File: config.mk
export PLATFORM = ihp-sg13g2
export DESIGN_NAME = sequence_generator
export DESIGN_NICKNAME = d
export VERILOG_FILES = /design/src/rtl/sequence_generator.sv
export SDC_FILE = /design/constraint.sdc
export NUM_CORES = 1
export LEC_CHECK = 0
export BUFFER_PORTS_ARGS = -buffer_cell sg13g2_buf_2
export CAP_MARGIN = 15
export CORE_AREA = 18 18 81 84
export DETAILED_ROUTE_END_ITERATION = 12
export DIE_AREA = 0 0 99 102
export PLACE_DENSITY = 0.56
export RECOVER_POWER = 100
export SLEW_MARGIN = 0
export SYNTH_ARGS = -nofsm -noshare
export SYNTH_HDL_FRONTEND = slang
export SYNTH_SLANG_ARGS = --single-unit
File: constraint.sdc
create_clock -name clk -period 2 [get_ports clk]
set_input_delay 0.2 -clock clk [delete_from_list [all_inputs] [get_ports clk]]
set_output_delay 0.2 -clock clk [all_outputs]
set_load 0.005 [all_outputs]
File: src/rtl/sequence_generator.sv
// Serial pattern generator: shifts a latched pattern out MSB first, repeat_cnt times.
// Define SEQ_GEN_GAP_EN to insert one idle GAP cycle between consecutive repetitions.
module sequence_generator #(
    parameter int unsigned PAT_W = 4
) (
    input  logic             clk,
    input  logic             reset,
    input  logic             start,
    input  logic             abort,
    input  logic [PAT_W-1:0] pattern,
    input  logic [3:0]       repeat_cnt,
    output logic             out,
    output logic             valid,
    output logic             busy,
    output logic             done
);

    localparam int unsigned IDX_W = (PAT_W > 1) ? $clog2(PAT_W) : 1;
    localparam logic [IDX_W-1:0] IDX_MSB = IDX_W'(PAT_W - 1);

    typedef enum logic [1:0] {
        IDLE,
        SEND,
        GAP,
        DONE
    } state_t;

    state_t           state_q, state_d;
    logic [PAT_W-1:0] pat_q, pat_d;
    logic [IDX_W-1:0] idx_q, idx_d;
    logic [3:0]       rep_q, rep_d;
    logic             out_q, out_d;
    logic             valid_q, valid_d;
    logic             busy_q, busy_d;
    logic             done_q, done_d;

    // idx_q is the position of the bit currently on out; rep_q counts repetitions still owed, including the current one.
    always_comb begin
        state_d = state_q;
        pat_d   = pat_q;
        idx_d   = idx_q;
        rep_d   = rep_q;
        out_d   = 1'b0;

        case (state_q)
            IDLE: begin
                if (start) begin
                    pat_d = pattern;
                    rep_d = repeat_cnt;
                    idx_d = IDX_MSB;
                    if (repeat_cnt == '0) begin
                        state_d = DONE;
                    end else begin
                        state_d = SEND;
                        out_d   = pattern[PAT_W-1];
                    end
                end
            end
            SEND: begin
                if (abort) begin
                    state_d = IDLE;
                end else if (idx_q != '0) begin
                    idx_d = idx_q - 1'b1;
                    out_d = pat_q[idx_d];
                end else if (rep_q > 4'd1) begin
                    rep_d = rep_q - 1'b1;
                    idx_d = IDX_MSB;
`ifdef SEQ_GEN_GAP_EN
                    state_d = GAP;
`else
                    out_d   = pat_q[PAT_W-1];
`endif
                end else begin
                    state_d = DONE;
                end
            end
            GAP: begin
                if (abort) begin
                    state_d = IDLE;
                end else begin
                    state_d = SEND;
                    out_d   = pat_q[PAT_W-1];
                end
            end
            DONE: begin
                state_d = IDLE;
            end
            default: begin
                state_d = IDLE;
            end
        endcase

        // Outputs are registered from the next state so they line up with it.
        valid_d = (state_d == SEND);
        busy_d  = (state_d != IDLE);
        done_d  = (state_d == DONE);
    end

    always_ff @(posedge clk) begin
        if (reset) begin
            state_q <= IDLE;
            pat_q   <= '0;
            idx_q   <= '0;
            rep_q   <= '0;
            out_q   <= 1'b0;
            valid_q <= 1'b0;
            busy_q  <= 1'b0;
            done_q  <= 1'b0;
        end else begin
            state_q <= state_d;
            pat_q   <= pat_d;
            idx_q   <= idx_d;
            rep_q   <= rep_d;
            out_q   <= out_d;
            valid_q <= valid_d;
            busy_q  <= busy_d;
            done_q  <= done_d;
        end
    end

    assign out   = out_q;
    assign valid = valid_q;
    assign busy  = busy_q;
    assign done  = done_q;

endmodule

File: ihp-sg13g2_excerpts/config.mk
# Some lines of ihp-sg13g2/config.mk
# The design's config.mk overrides what is set with ?=.
export DONT_USE_CELLS += \
sg13g2_lgcp_1 \
sg13g2_sighold \
sg13g2_slgcp_1 \
sg13g2_dfrbp_2
export CORE_MARGIN ?= 17.5
export PLACE_DENSITY ?= 0.65
export MIN_ROUTING_LAYER    ?= Metal2
export MAX_ROUTING_LAYER    ?= Metal5
File: ihp-sg13g2_excerpts/tech.lef
# Some lines of ihp-sg13g2/lef/sg13g2_tech.lef
LAYER Metal2
  TYPE ROUTING ;
  DIRECTION VERTICAL ;
  PITCH 0.48 ;
  WIDTH 0.20 ;
END Metal2
LAYER Metal3
  TYPE ROUTING ;
  DIRECTION HORIZONTAL ;
  PITCH 0.42 ;
  WIDTH 0.20 ;
END Metal3
LAYER Metal4
  TYPE ROUTING ;
  DIRECTION VERTICAL ;
  PITCH 0.48 ;
  WIDTH 0.20 ;
END Metal4
LAYER Metal5
  TYPE ROUTING ;
  DIRECTION HORIZONTAL ;
  PITCH 0.42 ;
  WIDTH 0.20 ;
END Metal5
# Some lines of ihp-sg13g2/lef/sg13g2_stdcell.lef
SITE CoreSite
  CLASS CORE ;
  SIZE 0.48 BY 3.78 ;
END CoreSite
File: ihp-sg13g2_excerpts/setRC.tcl
# Some lines of ihp-sg13g2/setRC.tcl
# Resistance in kohm and capacitance in pF, per um of wire. Final timing uses extracted values instead.
set_layer_rc -layer Metal2 -resistance 2.53519E-03 -capacitance 1.69121E-04
set_layer_rc -layer Metal3 -resistance 1.54329E-03 -capacitance 1.82832E-04
set_layer_rc -layer Metal4 -resistance 6.31424E-04 -capacitance 1.66454E-04
set_layer_rc -layer Metal5 -resistance 6.84051E-04 -capacitance 8.57431E-05
set_wire_rc -signal -resistance 2.07259E-03 -capacitance 1.73072E-04
set_wire_rc -clock -resistance 2.48603E-03 -capacitance 1.44812E-04
File: ihp-sg13g2_excerpts/cells.lib
/* An excerpt, not the whole library; the values are those that the flow read. It holds, for a
   selection of cell families, the type with the most total area after synthesis of run 1. It also
   covers part of the worst setup path after layout of run 1. Some of that path's arcs have their
   delay table, in full. The other tables are samples, cut to their first index points. Everything
   else is left out. */
/* ihp-sg13g2/lib/sg13g2_stdcell_typ_1p20V_25C.lib */
library (sg13g2_stdcell_typ_1p20V_25C) {
  delay_model : table_lookup;
  capacitive_load_unit (1,pf);
  leakage_power_unit : "1pW";
  time_unit : "1ns";
  voltage_unit : "1V";
  nom_temperature : 25;
  nom_voltage : 1.2;
  operating_conditions (sg13g2_stdcell_typ_1p20V_25C) {
    process : 1;
    temperature : 25;
    voltage : 1.2;
  }
  lu_table_template (TIMING_DELAY_7x7ds1) {
    variable_1 : input_net_transition;
    variable_2 : total_output_net_capacitance;
  }
  power_lut_template (passive_POWER_7x1ds1) {
    variable_1 : input_transition_time;
  }
  cell (sg13g2_a21oi_1) {
    area : 9.072;
    cell_leakage_power : 114.477;
    pin (Y) {
      direction : "output";
      function : "!((A1*A2)+B1)";
    }
    pin (A1) {
      direction : "input";
      capacitance : 0.00301392;
    }
    pin (A2) {
      direction : "input";
      capacitance : 0.00304949;
    }
    pin (B1) {
      direction : "input";
      capacitance : 0.00287829;
    }
  }
  cell (sg13g2_and2_1) {
    area : 9.072;
    pin (X) {
      direction : "output";
      function : "(A*B)";
      timing () {
        related_pin : "B";
        timing_sense : positive_unate;
        timing_type : combinational;
        cell_fall (TIMING_DELAY_7x7ds1) {
          index_1 ("0.0186, 0.0966, 0.174, 0.3294, 0.6408, 1.263, 2.5074");
          index_2 ("0.001, 0.0234, 0.039, 0.0648, 0.108, 0.18, 0.3");
          values ( \
            "0.0614448, 0.117965, 0.153018, 0.210706, 0.306659, 0.466508, 0.732921", \
            "0.0973659, 0.155017, 0.190214, 0.247848, 0.344, 0.503835, 0.770086", \
            "0.120862, 0.179861, 0.215178, 0.272913, 0.36892, 0.528953, 0.795142", \
            "0.154212, 0.216689, 0.252002, 0.309939, 0.406068, 0.566132, 0.832455", \
            "0.199945, 0.269128, 0.304506, 0.362277, 0.458214, 0.618285, 0.88465", \
            "0.256306, 0.336777, 0.373573, 0.431159, 0.526749, 0.68673, 0.952606", \
            "0.325908, 0.424188, 0.463893, 0.524454, 0.62005, 0.77953, 1.04597" \
          );
        }
      }
    }
    pin (A) {
      direction : "input";
      capacitance : 0.00254256;
    }
    pin (B) {
      direction : "input";
      capacitance : 0.00253612;
    }
  }
  cell (sg13g2_dfrbpq_1) {
    area : 48.9888;
    cell_leakage_power : 510.516;
    pin (Q) {
      direction : "output";
      function : "IQ";
      timing () {
        related_pin : "CLK";
        timing_sense : non_unate;
        timing_type : rising_edge;
        cell_fall (TIMING_DELAY_7x7ds1) {
          index_1 ("0.0186, 0.0966, 0.174, 0.3294, 0.6408, 1.263, 2.5074");
          index_2 ("0.001, 0.0234, 0.039, 0.0648, 0.108, 0.18, 0.3");
          values ( \
            "0.154285, 0.209118, 0.243731, 0.300859, 0.396453, 0.555453, 0.820278", \
            "0.191894, 0.246853, 0.281603, 0.338701, 0.434144, 0.593605, 0.857955", \
            "0.217177, 0.272107, 0.306819, 0.363899, 0.459339, 0.618299, 0.883161", \
            "0.253708, 0.308658, 0.343414, 0.400468, 0.495945, 0.654813, 0.919667", \
            "0.304544, 0.359502, 0.394272, 0.451322, 0.546755, 0.705678, 0.97054", \
            "0.373717, 0.428682, 0.463415, 0.520528, 0.615938, 0.774976, 1.03977", \
            "0.460282, 0.51517, 0.549932, 0.607023, 0.702482, 0.861511, 1.12629" \
          );
        }
      }
    }
    pin (CLK) {
      direction : "input";
      capacitance : 0.00276968;
      internal_power () {
        rise_power (passive_POWER_7x1ds1) {
          index_1 ("0.0186, 0.0966, 0.174");
          values ( \
            "0.0110468, 0.0106605, 0.0106869" \
          );
        }
      }
    }
    pin (D) {
      direction : "input";
      capacitance : 0.00141962;
    }
    pin (RESET_B) {
      direction : "input";
      capacitance : 0.00508666;
    }
    ff (IQ,IQN) {
      clear : "RESET_B'";
      clocked_on : "CLK";
      next_state : "D";
    }
  }
  cell (sg13g2_nand2_1) {
    area : 7.2576;
    cell_leakage_power : 81.2456;
    pin (Y) {
      direction : "output";
      function : "!(A*B)";
    }
    pin (A) {
      direction : "input";
      capacitance : 0.00288593;
    }
    pin (B) {
      direction : "input";
      capacitance : 0.00297812;
    }
  }
  cell (sg13g2_o21ai_1) {
    area : 9.072;
    cell_leakage_power : 126.64;
    pin (Y) {
      direction : "output";
      function : "!((A1+A2)*B1)";
    }
    pin (A1) {
      direction : "input";
      capacitance : 0.00337155;
    }
    pin (A2) {
      direction : "input";
      capacitance : 0.0033406;
    }
    pin (B1) {
      direction : "input";
      capacitance : 0.00320963;
    }
  }
}
# == After elaboration in Yosys (flattened, before gate mapping) ==
# Cells that the tools add are included.
# word_totals
regBits,16
latchBits,0
ramBits,0
romBits,0
out_inout_bits,4
n_memories,0
# op_classes
add_sub_neg,2
multipliers,0
div,0
magnitude_cmp,2
eq_ne,10
shifts,0
mux,26
bitwise,0
n_reduce_logical,8
# ops
operator,n
2-bit two-way mux,9
4-bit two-way mux,4
1-bit two-way mux,8
2-bit != test (second input constant),4
2-bit one-hot mux with 4 select lines,1
4-bit one-hot mux with 2 select lines,1
2-bit == test (second input constant),3
2-bit nonzero test,3
5-bit AND reduction,1
2-bit by 1-bit == test with 1-bit output (second input constant),2
4-bit by 1-bit greater-than comparator with 1-bit output (second input constant),1
4-bit logical NOT,1
2-bit one-hot mux with 2 select lines,1
4-bit AND reduction,1
4-bit by 1-bit subtractor with 4-bit output (second input constant),1
2-bit by 3-bit less-than comparator with 1-bit output (second input constant),1
3-bit != test (second input constant),1
1-bit one-hot mux with 3 select lines,1
1-bit binary-select mux with 2-bit select,1
2-bit logical NOT,1
2-bit AND reduction,1
2-bit by 1-bit subtractor with 2-bit output (second input constant),1

# == Logic depth before layout (Yosys ltp) ==
# Gate-level depths: netlist of run 1.
# depth
depth_word,6
mapped_depth,5

# == Least setup slack after synthesis of run 1 ==
# No wires, ideal clock.
# synth_timing
path_kind,register to register
startpoint,reg state_q[0]
endpoint,"reg out_q, in the netlist out"
setup_time_ns,0.116
arrival_ns,0.743
required_ns,1.884
path_slack_ns,1.141
stages_incl_launch_ff,6
n_path_buf,1
period_less_slack_ns,0.859
cell_sequence,dfrbpq_1 > nand2b_2 > or2_1 > buf_4 > nor4_2 > or3_1
# synth_via
elab_chain_cells,2
# synth_lines
item,line_no,rtl
from (decl),28,"state_t state_q, state_d;"
from (signal assigned),110,state_q <= state_d;
"2-bit == test, or another cell as far along",45,case (state_q)
1-bit one-hot mux with 3 select lines (*),45,
to (signal assigned),114,out_q <= out_d;
to (decl),32,"logic out_q, out_d;"
# Mark *: on every way between the ends. The rest lies on a longest branch, timed or not.
# A chain may end at the register's enable or synchronous reset.

# == Worst setup path after layout of run 1 ==
# layout_timing
startpoint,reg state_q[0]
endpoint,"reg valid_q, in the netlist valid"
# layout_via
elab_chain_cells,5
# layout_lines
item,line_no,rtl
2-bit two-way mux,65,end else if (rep_q > 4'd1) begin
2-bit two-way mux,62,end else if (idx_q != '0) begin
2-bit two-way mux,60,if (abort) begin
2-bit one-hot mux with 4 select lines (*),45,
2-bit by 1-bit == test with 1-bit output (*),94,valid_d = (state_d == SEND);
to (signal assigned),115,valid_q <= valid_d;
to (decl),33,"logic valid_q, valid_d;"
# Marks and branches as above.

# == Cells and area after synthesis of run 1, for the excerpt's cell types ==
# synth_cell_usage
lib_cell,n,area_um2
dfrbpq_1,14,685.8
a21oi_1,12,108.9
nand2_1,11,79.8
o21ai_1,6,54.4
and2_1,1,9.1
types not in the excerpt (21),48,533.4
all cells,92,1471.4

# == Cell delays on the worst setup path of the routed design of run 1 ==
# With extracted wires. A load is pins plus wire; the timer also models wire resistance, so a delay can differ from the table's value at that load.
# layout_launch
path_kind,register to register
launch_clk_at_ns,0.1710
# layout_path_arcs
lib_cell,arc,edges,wire_delay_in_ns,input_transition_ns,fanout,load_pF,arc_delay_ns,out_arrival_ns
dfrbpq_1,CLK -> Q,rise -> fall,0.0000,0.0714,7,0.0265,0.2412,0.4122
nand2b_1,A_N -> Y,fall -> fall,0.0004,0.0869,6,0.0216,0.1794,0.5920
nor2_1,B -> Y,fall -> rise,0.0002,0.1337,7,0.0404,0.3175,0.9097
a22oi_1,A1 -> Y,rise -> fall,0.0005,0.3431,2,0.0088,0.1808,1.0910
and2_1,B -> X,fall -> fall,0.0001,0.1266,1,0.0034,0.1126,1.2038
# layout_path_end
arrival_ns,1.2038
required_ns,2.0699
path_slack_ns,0.8661

==> results of run 1 <==
layout by cell type (no fill, tap or decap), types with 2 or more instances in the layout:
cell type	synthesis	routed
inv_1	5	5
nor2_1	5	6
nor4_1	2	2
tiehi	1	14
buf_2	0	14
a22oi_1	2	2
o21ai_1	6	6
buf_1	1	7
nor4_2	2	2
nor2b_1	2	2
a21o_1	5	5
nand2_1	11	11
or2_1	2	2
or3_1	2	2
nor3_1	4	4
mux2_1	2	2
a221oi_1	3	3
nand2b_1	3	5
dfrbpq_1	14	14
a21oi_1	12	12
stage by stage:
step	utilization, %	area [sq um]	power, mW	worst slack, ns	std cells
CTS	42.53	1706	0.5902	0.9711	123
global placement	41.86	1678	0.5082	0.9665	120
floorplan	-	1566	0.4825	1.141	105
detailed placement	41.86	1678	0.5095	0.9636	120
global route	41.99	1684	0.6093	0.7173	123
finish	41.99	1684	0.5817	0.8661	123
final cells by class:
type | instances | area [sq um]
Timing Repair Buffer | 18 | 150.6
Fill cell | 268 | 2326
Clock buffer | 3 | 27.22
Inverter | 5 | 27.22
Tie cell | 14 | 101.6
Sequential cell | 14 | 685.8
Multi-Input combinational cell | 69 | 691.3
state kept, by name (all words and copies together) (netlist names):
signal and flops:
pat_q 4, rep_q 4, idx_q 2, state_q 2, out 1, valid 1
worst max-delay path by stage:
stage	slack (ns)	startpoint	depth (start not counted)	endpoint
2_1_floorplan	1.14	state_q[0]	5	out
3_3_place_gp	0.97	abort	5	rep_q[2]
3_5_place_dp	0.96	abort	5	rep_q[2]
4_1_cts	0.97	state_q[0]	4	rep_q[2]
5_1_grt	0.72	state_q[0]	4	valid
6_report	0.87	state_q[0]	4	valid
power groups by stage:
stage	clock network, mW	logic, mW	registers, mW
5_1_grt	0.0965	0.0952	0.418
3_5_place_dp	0	0.0846	0.425
4_1_cts	0.0892	0.0850	0.416
6_report	0.0821	0.0828	0.417
3_3_place_gp	0	0.0838	0.424
2_1_floorplan	0	0.0614	0.421
kinds of logic after synthesis:
family	Yosys count
and+or+nand+nor	39
AOI/OAI and AO/OA	28
DFF	14
buffers and inverters	8
muxes	2
other	1
worst min-delay path, delay by kind of cell:
kind | cells | cell delay (ns)
AO/OA/AOI/OAI | 1 | 0.05
AND/OR/NAND/NOR | 1 | 0.03
buffers and inverters | 1 | 0.06
layer usage:
metal / share of wire (%) / vias up / wire length [um]
Metal1: - / 384 / -
Metal2: 57 / 296 / 1403
Metal3: 41 / 10 / 1018
Metal4: 1.5 / 0 / 36
Metal5: 0 / - / 0
==> results.txt, run 1 <==
Status = finished clean
Remaining antenna violation count = 0
Hold EP = pat_q[0]
Final hold slack = 0.1921 ns
#FFs+latches synth = 14
Post-synthesis simple-gate area fraction = 25.65%
Tapcells = 0
Worst R2R Setup Slack = 0.87 ns
Core area = 4010 sq um
Final setup viols = 0
CP peak stage delay = 0.32 ns
Antenna violations before repair = 0
CTS-repair resized insts = 0
Post-Syn Area per Cell = 15.99 sq um
DRT iter0 DRCs = 64
Overflow after GRT = 0
Mux contribution to synthesized area = 2.466%
Initial core utilization = 36.70%
Yosys cell types = 26
Total Routing Usage GR = 3.807%
CTS Hold Bufs = 0
Clock Latency Late Sink = 0.17 ns
Root Driver = buf_2
CP bufs+invs = 0
Cells after Synth = 92
Die span in y = 102 um
First-pass GRT wire length = 4284 um
RSZ-0062 raised after global routing = false
Residual DRC = 0
Share of cells above drive strength 1 = 13.01%
Die ar. = 10,100 sq um
Post-synthesis xor/xnor area fraction = 0%
Area contributors post-synth = dfrbpq_1 (47%), a21oi_1 (7.4%), nand2_1 (5.4%)
Worst slew pin tran = 0.3431 ns
Reg clk slew, reported paths = 0.07 ns
CTS tree = done
Num rows = 17
WL/cell = 19.98 um
H-tree levels = 1
GP Congestion = 0.4545
Min-delay src = pattern[0]
Largest family of logic cells by synthesized area = simple AND/OR/NAND/NOR gates
Internal power = 0.4695 mW
Slew Limit Headroom = 86.31%
Router iterations before antenna repair = 4
GRT busiest layer = Metal2
Number of I/O pins = 16
Min Clock Period, post-route = 1.134 ns
Cell breakdown of the critical path = nand2b_1, nor2_1, a22oi_1, and2_1
Critical path class = register to register
Yosys top cell area share = 46.61%
DIE WIDTH = 99 um
Final #Nets = 137
Switch share = 19.26%
Vias per inst = 5.610
GR Util Metal3 = 5.463%
Sequential fraction of the synthesis area = 46.61%
Crit-path max FO = 7
Period utilisation layout = 56.70%
Worst setup SP type = register
Critical Path RT = 2.07 ns
Post-synthesis cell area = 1471 sq um
Setup TNS = 0 ns
Worst Skew = 0.0003440 ns
Most common cell in the netlist = dfrbpq_1
Most instantiated cells after synthesis = dfrbpq_1 (14), a21oi_1 (12), nand2_1 (11)
FMAX = 881.9 MHz
Power share of the combinational group = 14.2%
TritonCTS Sinks = 14
Port-buffer cells = 15
Via Count = 690
Worst VDD drop = 2.244 mV
Largest net degree at the start of global routing = 9
Register share of total power = 71.6%
Worst hold-check path type = input pin to register
Detailed placement HPWL = 2003 um
Critical Path AT = 1.20 ns
Largest area contributor in the netlist = dfrbpq_1
Min-Delay Path Depth = 3
Compound-Gate Fraction of Synth Area = 19.85%
Vias in the first global route = 709
Final WL = 2458 um
Pins over their slew limit = 0
Max-fanout violation count = 0
Metal4 GRT Util = 0%
Post-synth top flop = dfrbpq_1
Worst reg2reg path depth = 4
Static leakage = 148.2 nW
Worst setup EP type = register
Post-CTS Setup Repair Bufs = 0
Cts bufs inserted = 3
Reg2reg start = state_q[0]
Max stage delay cell, worst path = nor2_1
Max Root-Sink Buffers = 2
Ant. Diodes = 0
Final hold viol count = 0
Pwr dens = 345.4 nW/um^2
Reg2Reg Capture Point = valid
Layout area overhead = 14.43%
CP delay by family, top = simple AND/OR/NAND/NOR gates
MaxCap Viol Count = 0
Clock share of power = 14.1%
Metal2 global-route usage = 10.25%
Psw = 0.1120 mW
Ys Warns = 1
No activity file was read; power rests on OpenSTA's default activity.
==> run 2, diff against run 1 <==
- ABC_AREA: unset -> 1
- PLACE_DENSITY: 0.56 -> 0.55
- clock period: 2 -> 1.09 ns (I/O delays scaled with it)
==> results.txt, run 2 <==
Max Root-Sink Buffers = 2 (unchanged)
Residual DRC = 0 (unchanged)
Post-route cell area = 1718 sq um (+2.0%)
Reg2reg start = state_q[1]
Commonest cells after routing, fill and taps aside = nand2_1 (20), buf_2 (16), tiehi (14)
Yosys cell types = 22 (-15%)
Most common cell in the netlist = nand2_1
Clock Latency Late Sink = 0.17 ns (about the same)
Critical path class = register to register
Detailed placement HPWL = 1936 um (-3.4%)
DIE WIDTH = 99 um (unchanged)
CTS tree = done
Fin cells = 137 (+11%)
Vias in the first global route = 694 (-2.1%)
DRT iter0 DRCs = 39 (-39%)
Period utilisation layout = 90.35% (+34 points)
Crit path to = rep_q[2]
WL/cell = 16.93 um (-15%)
Layout area overhead = 19.27%
Core area = 4010 sq um (unchanged)
Worst setup SP type = register
Die ar. = 10,100 sq um (unchanged)
Util after Layout = 42.85% (+0.86 points)
Reg2Reg Capture Point = rep_q[2]
Cts bufs inserted = 3 (unchanged)
Min Clock Period, post-route = 0.9848 ns (-0.1491 ns)
Placed Instances = 134 (+12%)
Fill count = 271 (+1.1%)
Final hold viol count = 0 (unchanged)
Die span in y = 102 um (unchanged)
Cells after Synth = 104 (+13%)
Num rows = 17 (unchanged)
Router iterations before antenna repair = 4 (unchanged)
Slew Limit Headroom = 90.38% (+4.1 points)
Top flop regs = pat_q (4), rep_q (4)
Ys Warns = 1 (unchanged)
Pre-CTS setup slack = 0.1143 ns (-0.8493 ns)
Pins over their slew limit = 0 (unchanged)
Initial core utilization = 35.93% (-0.77 points)
Critical Path AT = 1.04 ns (-0.16 ns)
Post-Place Cell Area = 1686 sq um (+0.43%)
First-pass GRT wire length = 3916 um (-8.6%)
Status = finished clean
Remaining antenna violation count = 0 (unchanged)
Tapcells = 0 (unchanged)
Final WL = 2319 um (-5.7%)
RSZ-0062 raised after global routing = false
Pwr dens = 640.7 nW/um^2 (+85%)
Worst VDD drop = 2.450 mV (+9.2%)
Worst slew pin tran = 0.2411 ns (-0.1020 ns)
Vias per inst = 4.905 (-13%)
Overflow after GRT = 0 (unchanged)
Most instantiated cells after synthesis = nand2_1 (20), dfrbpq_1 (14), a21oi_1 (13)
Ant. Diodes = 0 (unchanged)
Power share of the combinational group = 16.2% (+2.0 points)
Final Total Pwr = 1.101 mW (+89%)
Post-synth top flop = dfrbpq_1
Sequential fraction of the synthesis area = 47.61% (+1.0 points)
Switch share = 20.40% (+1.1 points)
Total Routing Usage GR = 3.546% (-0.26 points)
Root Driver = buf_2
Via Count = 672 (-2.6%)
Number of I/O pins = 16 (unchanged)
Reg clk slew, reported paths = 0.07 ns (about the same)
Internal power = 0.8762 mW (+87%)
H-tree levels = 1 (unchanged)
FMAX = 1015 MHz (+15%)
Largest net degree at the start of global routing = 9 (unchanged)
MaxCap Viol Count = 0 (unchanged)
Psw = 0.2246 mW (+100%)
Final setup viols = 0 (unchanged)
Largest area contributor in the netlist = dfrbpq_1
Port-buffer cells = 15 (unchanged)
Setup TNS = 0 ns (unchanged)
TritonCTS Sinks = 14 (unchanged)
Commonest non-fill, non-tap cell in the layout = nand2_1
Worst setup EP type = register
Max-fanout violation count = 0 (unchanged)
Register share of total power = 70.3% (-1.3 points)
Worst Skew = 0.001670 ns (+0.001326 ns)
Final WS setup = 0.1052 ns (-0.7609 ns)
Clock share of power = 13.5% (-0.6 points)
Crit-path max FO = 7 (unchanged)
Share of cells above drive strength 1 = 21.17% (+8.2 points)
Static leakage = 145.7 nW (-1.7%)
Worst R2R Setup Slack = 0.11 ns (-0.76 ns)
Post-Syn Area per Cell = 13.85 sq um (-13%)
Final hold slack = 0.09451 ns (-0.09763 ns)
Critical Path RT = 1.14 ns (-0.93 ns)
Area contributors post-synth = dfrbpq_1 (48%), nand2_1 (10%), a21oi_1 (8.2%)
Worst reg2reg path depth = 9 (+5)
Worst hold-check path type = input pin to register
CP startpoint = state_q[1]
Post-CTS Setup Repair Bufs = 0 (unchanged)
Post-synthesis cell area = 1441 sq um (-2.1%)
GP Congestion = 0.4714 (+3.7%)
#FFs+latches synth = 14 (unchanged)
CTS Hold Bufs = 0 (unchanged)
Antenna violations before repair = 0 (unchanged)
Final #Nets = 151 (+10%)
Yosys top cell area share = 47.61% (+1.0 points)
==> run 2: changes by cell type in the layout (fill, tap and decap cells not counted), moves of 4 or more <==
| cell | delta |
|---|---|
| nand2_1 | +9 |
| inv_1 | +7 |
| a21o_1 | -4 |
| a21oi_2 | +4 |
| nand3_1 | +4 |
| nor3_1 | -4 |
==> run 2: how the worst min path moves through the flow <==
| stage | from | to | slack [ns] | cells after the start |
|---|---|---|---|---|
| 6_report | pattern[0] | pat_q[0] | 0.09 | 3 |
| 5_1_grt | pattern[0] | pat_q[0] | 0.08 | 3 |
| 4_1_cts | pattern[0] | pat_q[0] | 0.08 | 3 |
| 3_5_place_dp | pattern[0] | pat_q[0] | 0.28 | 3 |
| 3_3_place_gp | pattern[0] | pat_q[0] | 0.28 | 3 |
| 2_1_floorplan | pattern[0] | pat_q[0] | 0.21 | 2 |
==> run 2: power by group through the flow <==
stage / Sequential [mW] / Clock (mW) / Combinational (mW)
finish: 0.774 / 0.149 / 0.178
global placement: 0.787 / 0 / 0.179
detailed placement: 0.787 / 0 / 0.177
CTS: 0.771 / 0.163 / 0.178
floorplan: 0.781 / 0 / 0.127
global route: 0.775 / 0.180 / 0.204
==> run 2: metal layers <==
layer   global-route usage, %  vias to the layer above  wire length (um)
Metal2                  8.886                      267              1266
Metal4                      0                        0                32
Metal1                      -                      400                 -
Metal3                  5.611                        5              1020
Metal5                      0                        -                 0
==> run 2: layout make-up <==
cell class	count	area (sq um)	area share [%]
clock buffers	3	27.22	1.584
tie cells	14	101.6	5.913
flip-flops and latches	14	689.5	40.13
multi-input cells	73	658.6	38.33
repair buffers	18	154.2	8.976
inverters	15	87.09	5.069
==> run 2: worst max-delay path: stages, from the launching register on <==
cell and delay, ns:
dfrbpq_2 0.22, inv_1 0.05, nand2_2 0.10, inv_2 0.08
a21oi_2 0.10, inv_2 0.04, nand2_2 0.10, inv_2 0.05
o21ai_1 0.07, a21oi_2 0.06
==> run 2: cell families after synthesis <==
group                     share of synthesized area, %
and+or+nand+nor                                  25.82
xor gates and xnor gates                         1.008
other                                           0.5038
DFF                                              47.61
AOI/OAI and AO/OA                                18.51
buffers and inverters                            6.549
==> run 2: repair_timing <==
action	4_1_cts	5_1_grt
endpoints found under the setup margin	0	4
resized for setup	0	3
endpoints found under the hold margin	0	0
==> run 3, diff against run 2 <==
- clock period: 1.09 -> 1.2 ns (I/O delays scaled with it)
==> results.txt, run 3 (synthesis gave the netlist of run 2 again) <==
Worst Skew = 0.002764 ns (+0.001094 ns)
Final hold viol count = 0 (unchanged)
Critical path class = register to register
Share of cells above drive strength 1 = 15.33% (-5.8 points)
Remaining antenna violation count = 0 (unchanged)
Ant. Diodes = 0 (unchanged)
DRT iter0 DRCs = 40 (+2.6%)
Residual DRC = 0 (unchanged)
Metal3 wire len = 1065 um (+4.4%)
Die ar. = 10,100 sq um (unchanged)
Final setup viols = 0 (unchanged)
Vias in the first global route = 762 (+9.8%)
H-tree levels = 1 (unchanged)
Total Routing Usage GR = 3.776% (+0.23 points)
Top flop regs = pat_q (4), rep_q (4)
Num rows = 17 (unchanged)
Die span in y = 102 um (unchanged)
Setup TNS = 0 ns (unchanged)
Static leakage = 143.5 nW (-1.5%)
Worst hold-check path type = input pin to register
Critical Path AT = 1.10 ns (+0.06 ns)
Cts bufs inserted = 3 (unchanged)
Post-CTS Setup Repair Bufs = 0 (unchanged)
CP delay by family, top = simple AND/OR/NAND/NOR gates
Period utilisation layout = 86.91% (-3.4 points)
Critical Path RT = 1.26 ns (+0.12 ns)
Worst setup SP type = register
Top routing layer used = Metal4
Min Clock Period, post-route = 1.043 ns (+0.05812 ns)
CP bufs+invs = 3 (-1)
Commonest non-fill, non-tap cell in the layout = nand2_1
Port-buffer cells = 15 (unchanged)
Slew Limit Headroom = 89.58% (-0.80 points)
Reg clk slew, reported paths = 0.08 ns (about the same)
Root Driver = buf_2
Commonest cells after routing, fill and taps aside = nand2_1 (20), inv_1 (14), buf_2 (14), dfrbpq_1 (14), tiehi (14)
DIE WIDTH = 99 um (unchanged)
Max-fanout violation count = 0 (unchanged)
Initial core utilization = 35.93% (unchanged)
Pwr dens = 588.2 nW/um^2 (-8.2%)
First-pass GRT wire length = 4197 um (+7.2%)
CTS-repair resized insts = 0 (unchanged)
Max Root-Sink Buffers = 2 (unchanged)
Via Count = 690 (+2.7%)
CTS tree = done
Final #Nets = 151 (unchanged)
Final WL = 2421 um (+4.4%)
CP peak stage delay = 0.26 ns (+0.04 ns)
Placed Instances = 134 (unchanged)
Pins over their slew limit = 0 (unchanged)
Metal2 wire length = 1344 um (+6.2%)
DR WL Metal4 = 11 um (-66%)
Fin cells = 137 (unchanged)
Number of I/O pins = 16 (unchanged)
CTS Hold Bufs = 0 (unchanged)
Largest net degree at the start of global routing = 8 (-1)
Worst slew pin tran = 0.2613 ns (+0.02017 ns)
Detailed placement HPWL = 2013 um (+4.0%)
WL/cell = 17.67 um (+4.4%)
Layout area overhead = 17.88%
Router iterations before antenna repair = 4 (unchanged)
Clock Latency Late Sink = 0.17 ns (about the same)
TritonCTS Sinks = 14 (unchanged)
Worst setup EP type = register
Crit-path max FO = 7 (unchanged)
Core area = 4010 sq um (unchanged)
MaxCap Viol Count = 0 (unchanged)
Cell breakdown of the critical path = nand2_2, inv_2, a21oi_2, inv_1, nand2_2, inv_1, nand2_1, a21oi_2
Worst VDD drop = 3.246 mV (+32%)
FMAX = 958.9 MHz (-5.6%)
Tapcells = 0 (unchanged)
Antenna violations before repair = 0 (unchanged)
GP Congestion = 0.4714 (unchanged)
Vias per inst = 5.036 (+2.7%)
Status = finished clean
Max stage delay cell, worst path = dfrbpq_1
Overflow after GRT = 0 (unchanged)
RSZ-0062 raised after global routing = false
[run 3: cell types whose count changed in the layout (fill, tap and decap cells not counted), moves of 2 or more]
cell and delta:
buf_1 +2, buf_2 -2, dfrbpq_1 +2, dfrbpq_2 -2, inv_1 +2, inv_2 -2
[run 3: cell type report]
cell class / count / area [sq um]
Sequential cell: 14 / 685.8
Fill cell: 286 / 2312
Tie cell: 14 / 101.6
Multi-Input combinational cell: 73 / 649.6
Clock buffer: 3 / 27.22
Inverter: 15 / 83.46
Timing Repair Buffer: 18 / 150.6
[run 3: metal layers]
layer	GRT usage, %	up-vias
Metal1	-	402
Metal2	9.497	286
Metal3	5.946	2
Metal4	0	0
Metal5	0	-
[run 3: path summary, 6_finish.rpt]
path,startpoint,end,slack (ns),depth (start not counted)
worst min-delay path,reset,rep_q[2],0.09,2
worst min register to register,pat_q[3],pat_q[3],0.31,2
worst max register to register,state_q[0],rep_q[3],0.16,8
worst max-delay path,state_q[0],rep_q[3],0.16,8
[run 3: metrics by stage]
step / util, % / hold WS (ns) / worst slack, ns / power [mW] / area (sq um)
3_3_place_gp: 42.04 / 0.2836 / 0.2341 / 0.8768 / 1686
4_1_cts: 42.71 / 0.08286 / 0.1659 / 1.012 / 1713
6_report: 42.35 / 0.08638 / 0.1571 / 0.9990 / 1698
3_5_place_dp: 42.04 / 0.2817 / 0.1932 / 0.8764 / 1686
5_1_grt: 42.35 / 0.07048 / 0.03681 / 1.052 / 1698
2_1_floorplan: - / 0.2191 / 0.2567 / 0.8253 / 1535
[run 3: power by group]
group	switching, mW	total, mW	internal, mW
Combinational	0.0959	0.157	0.0615
Clock	0.0899	0.140	0.0504
Sequential	0.0210	0.701	0.680
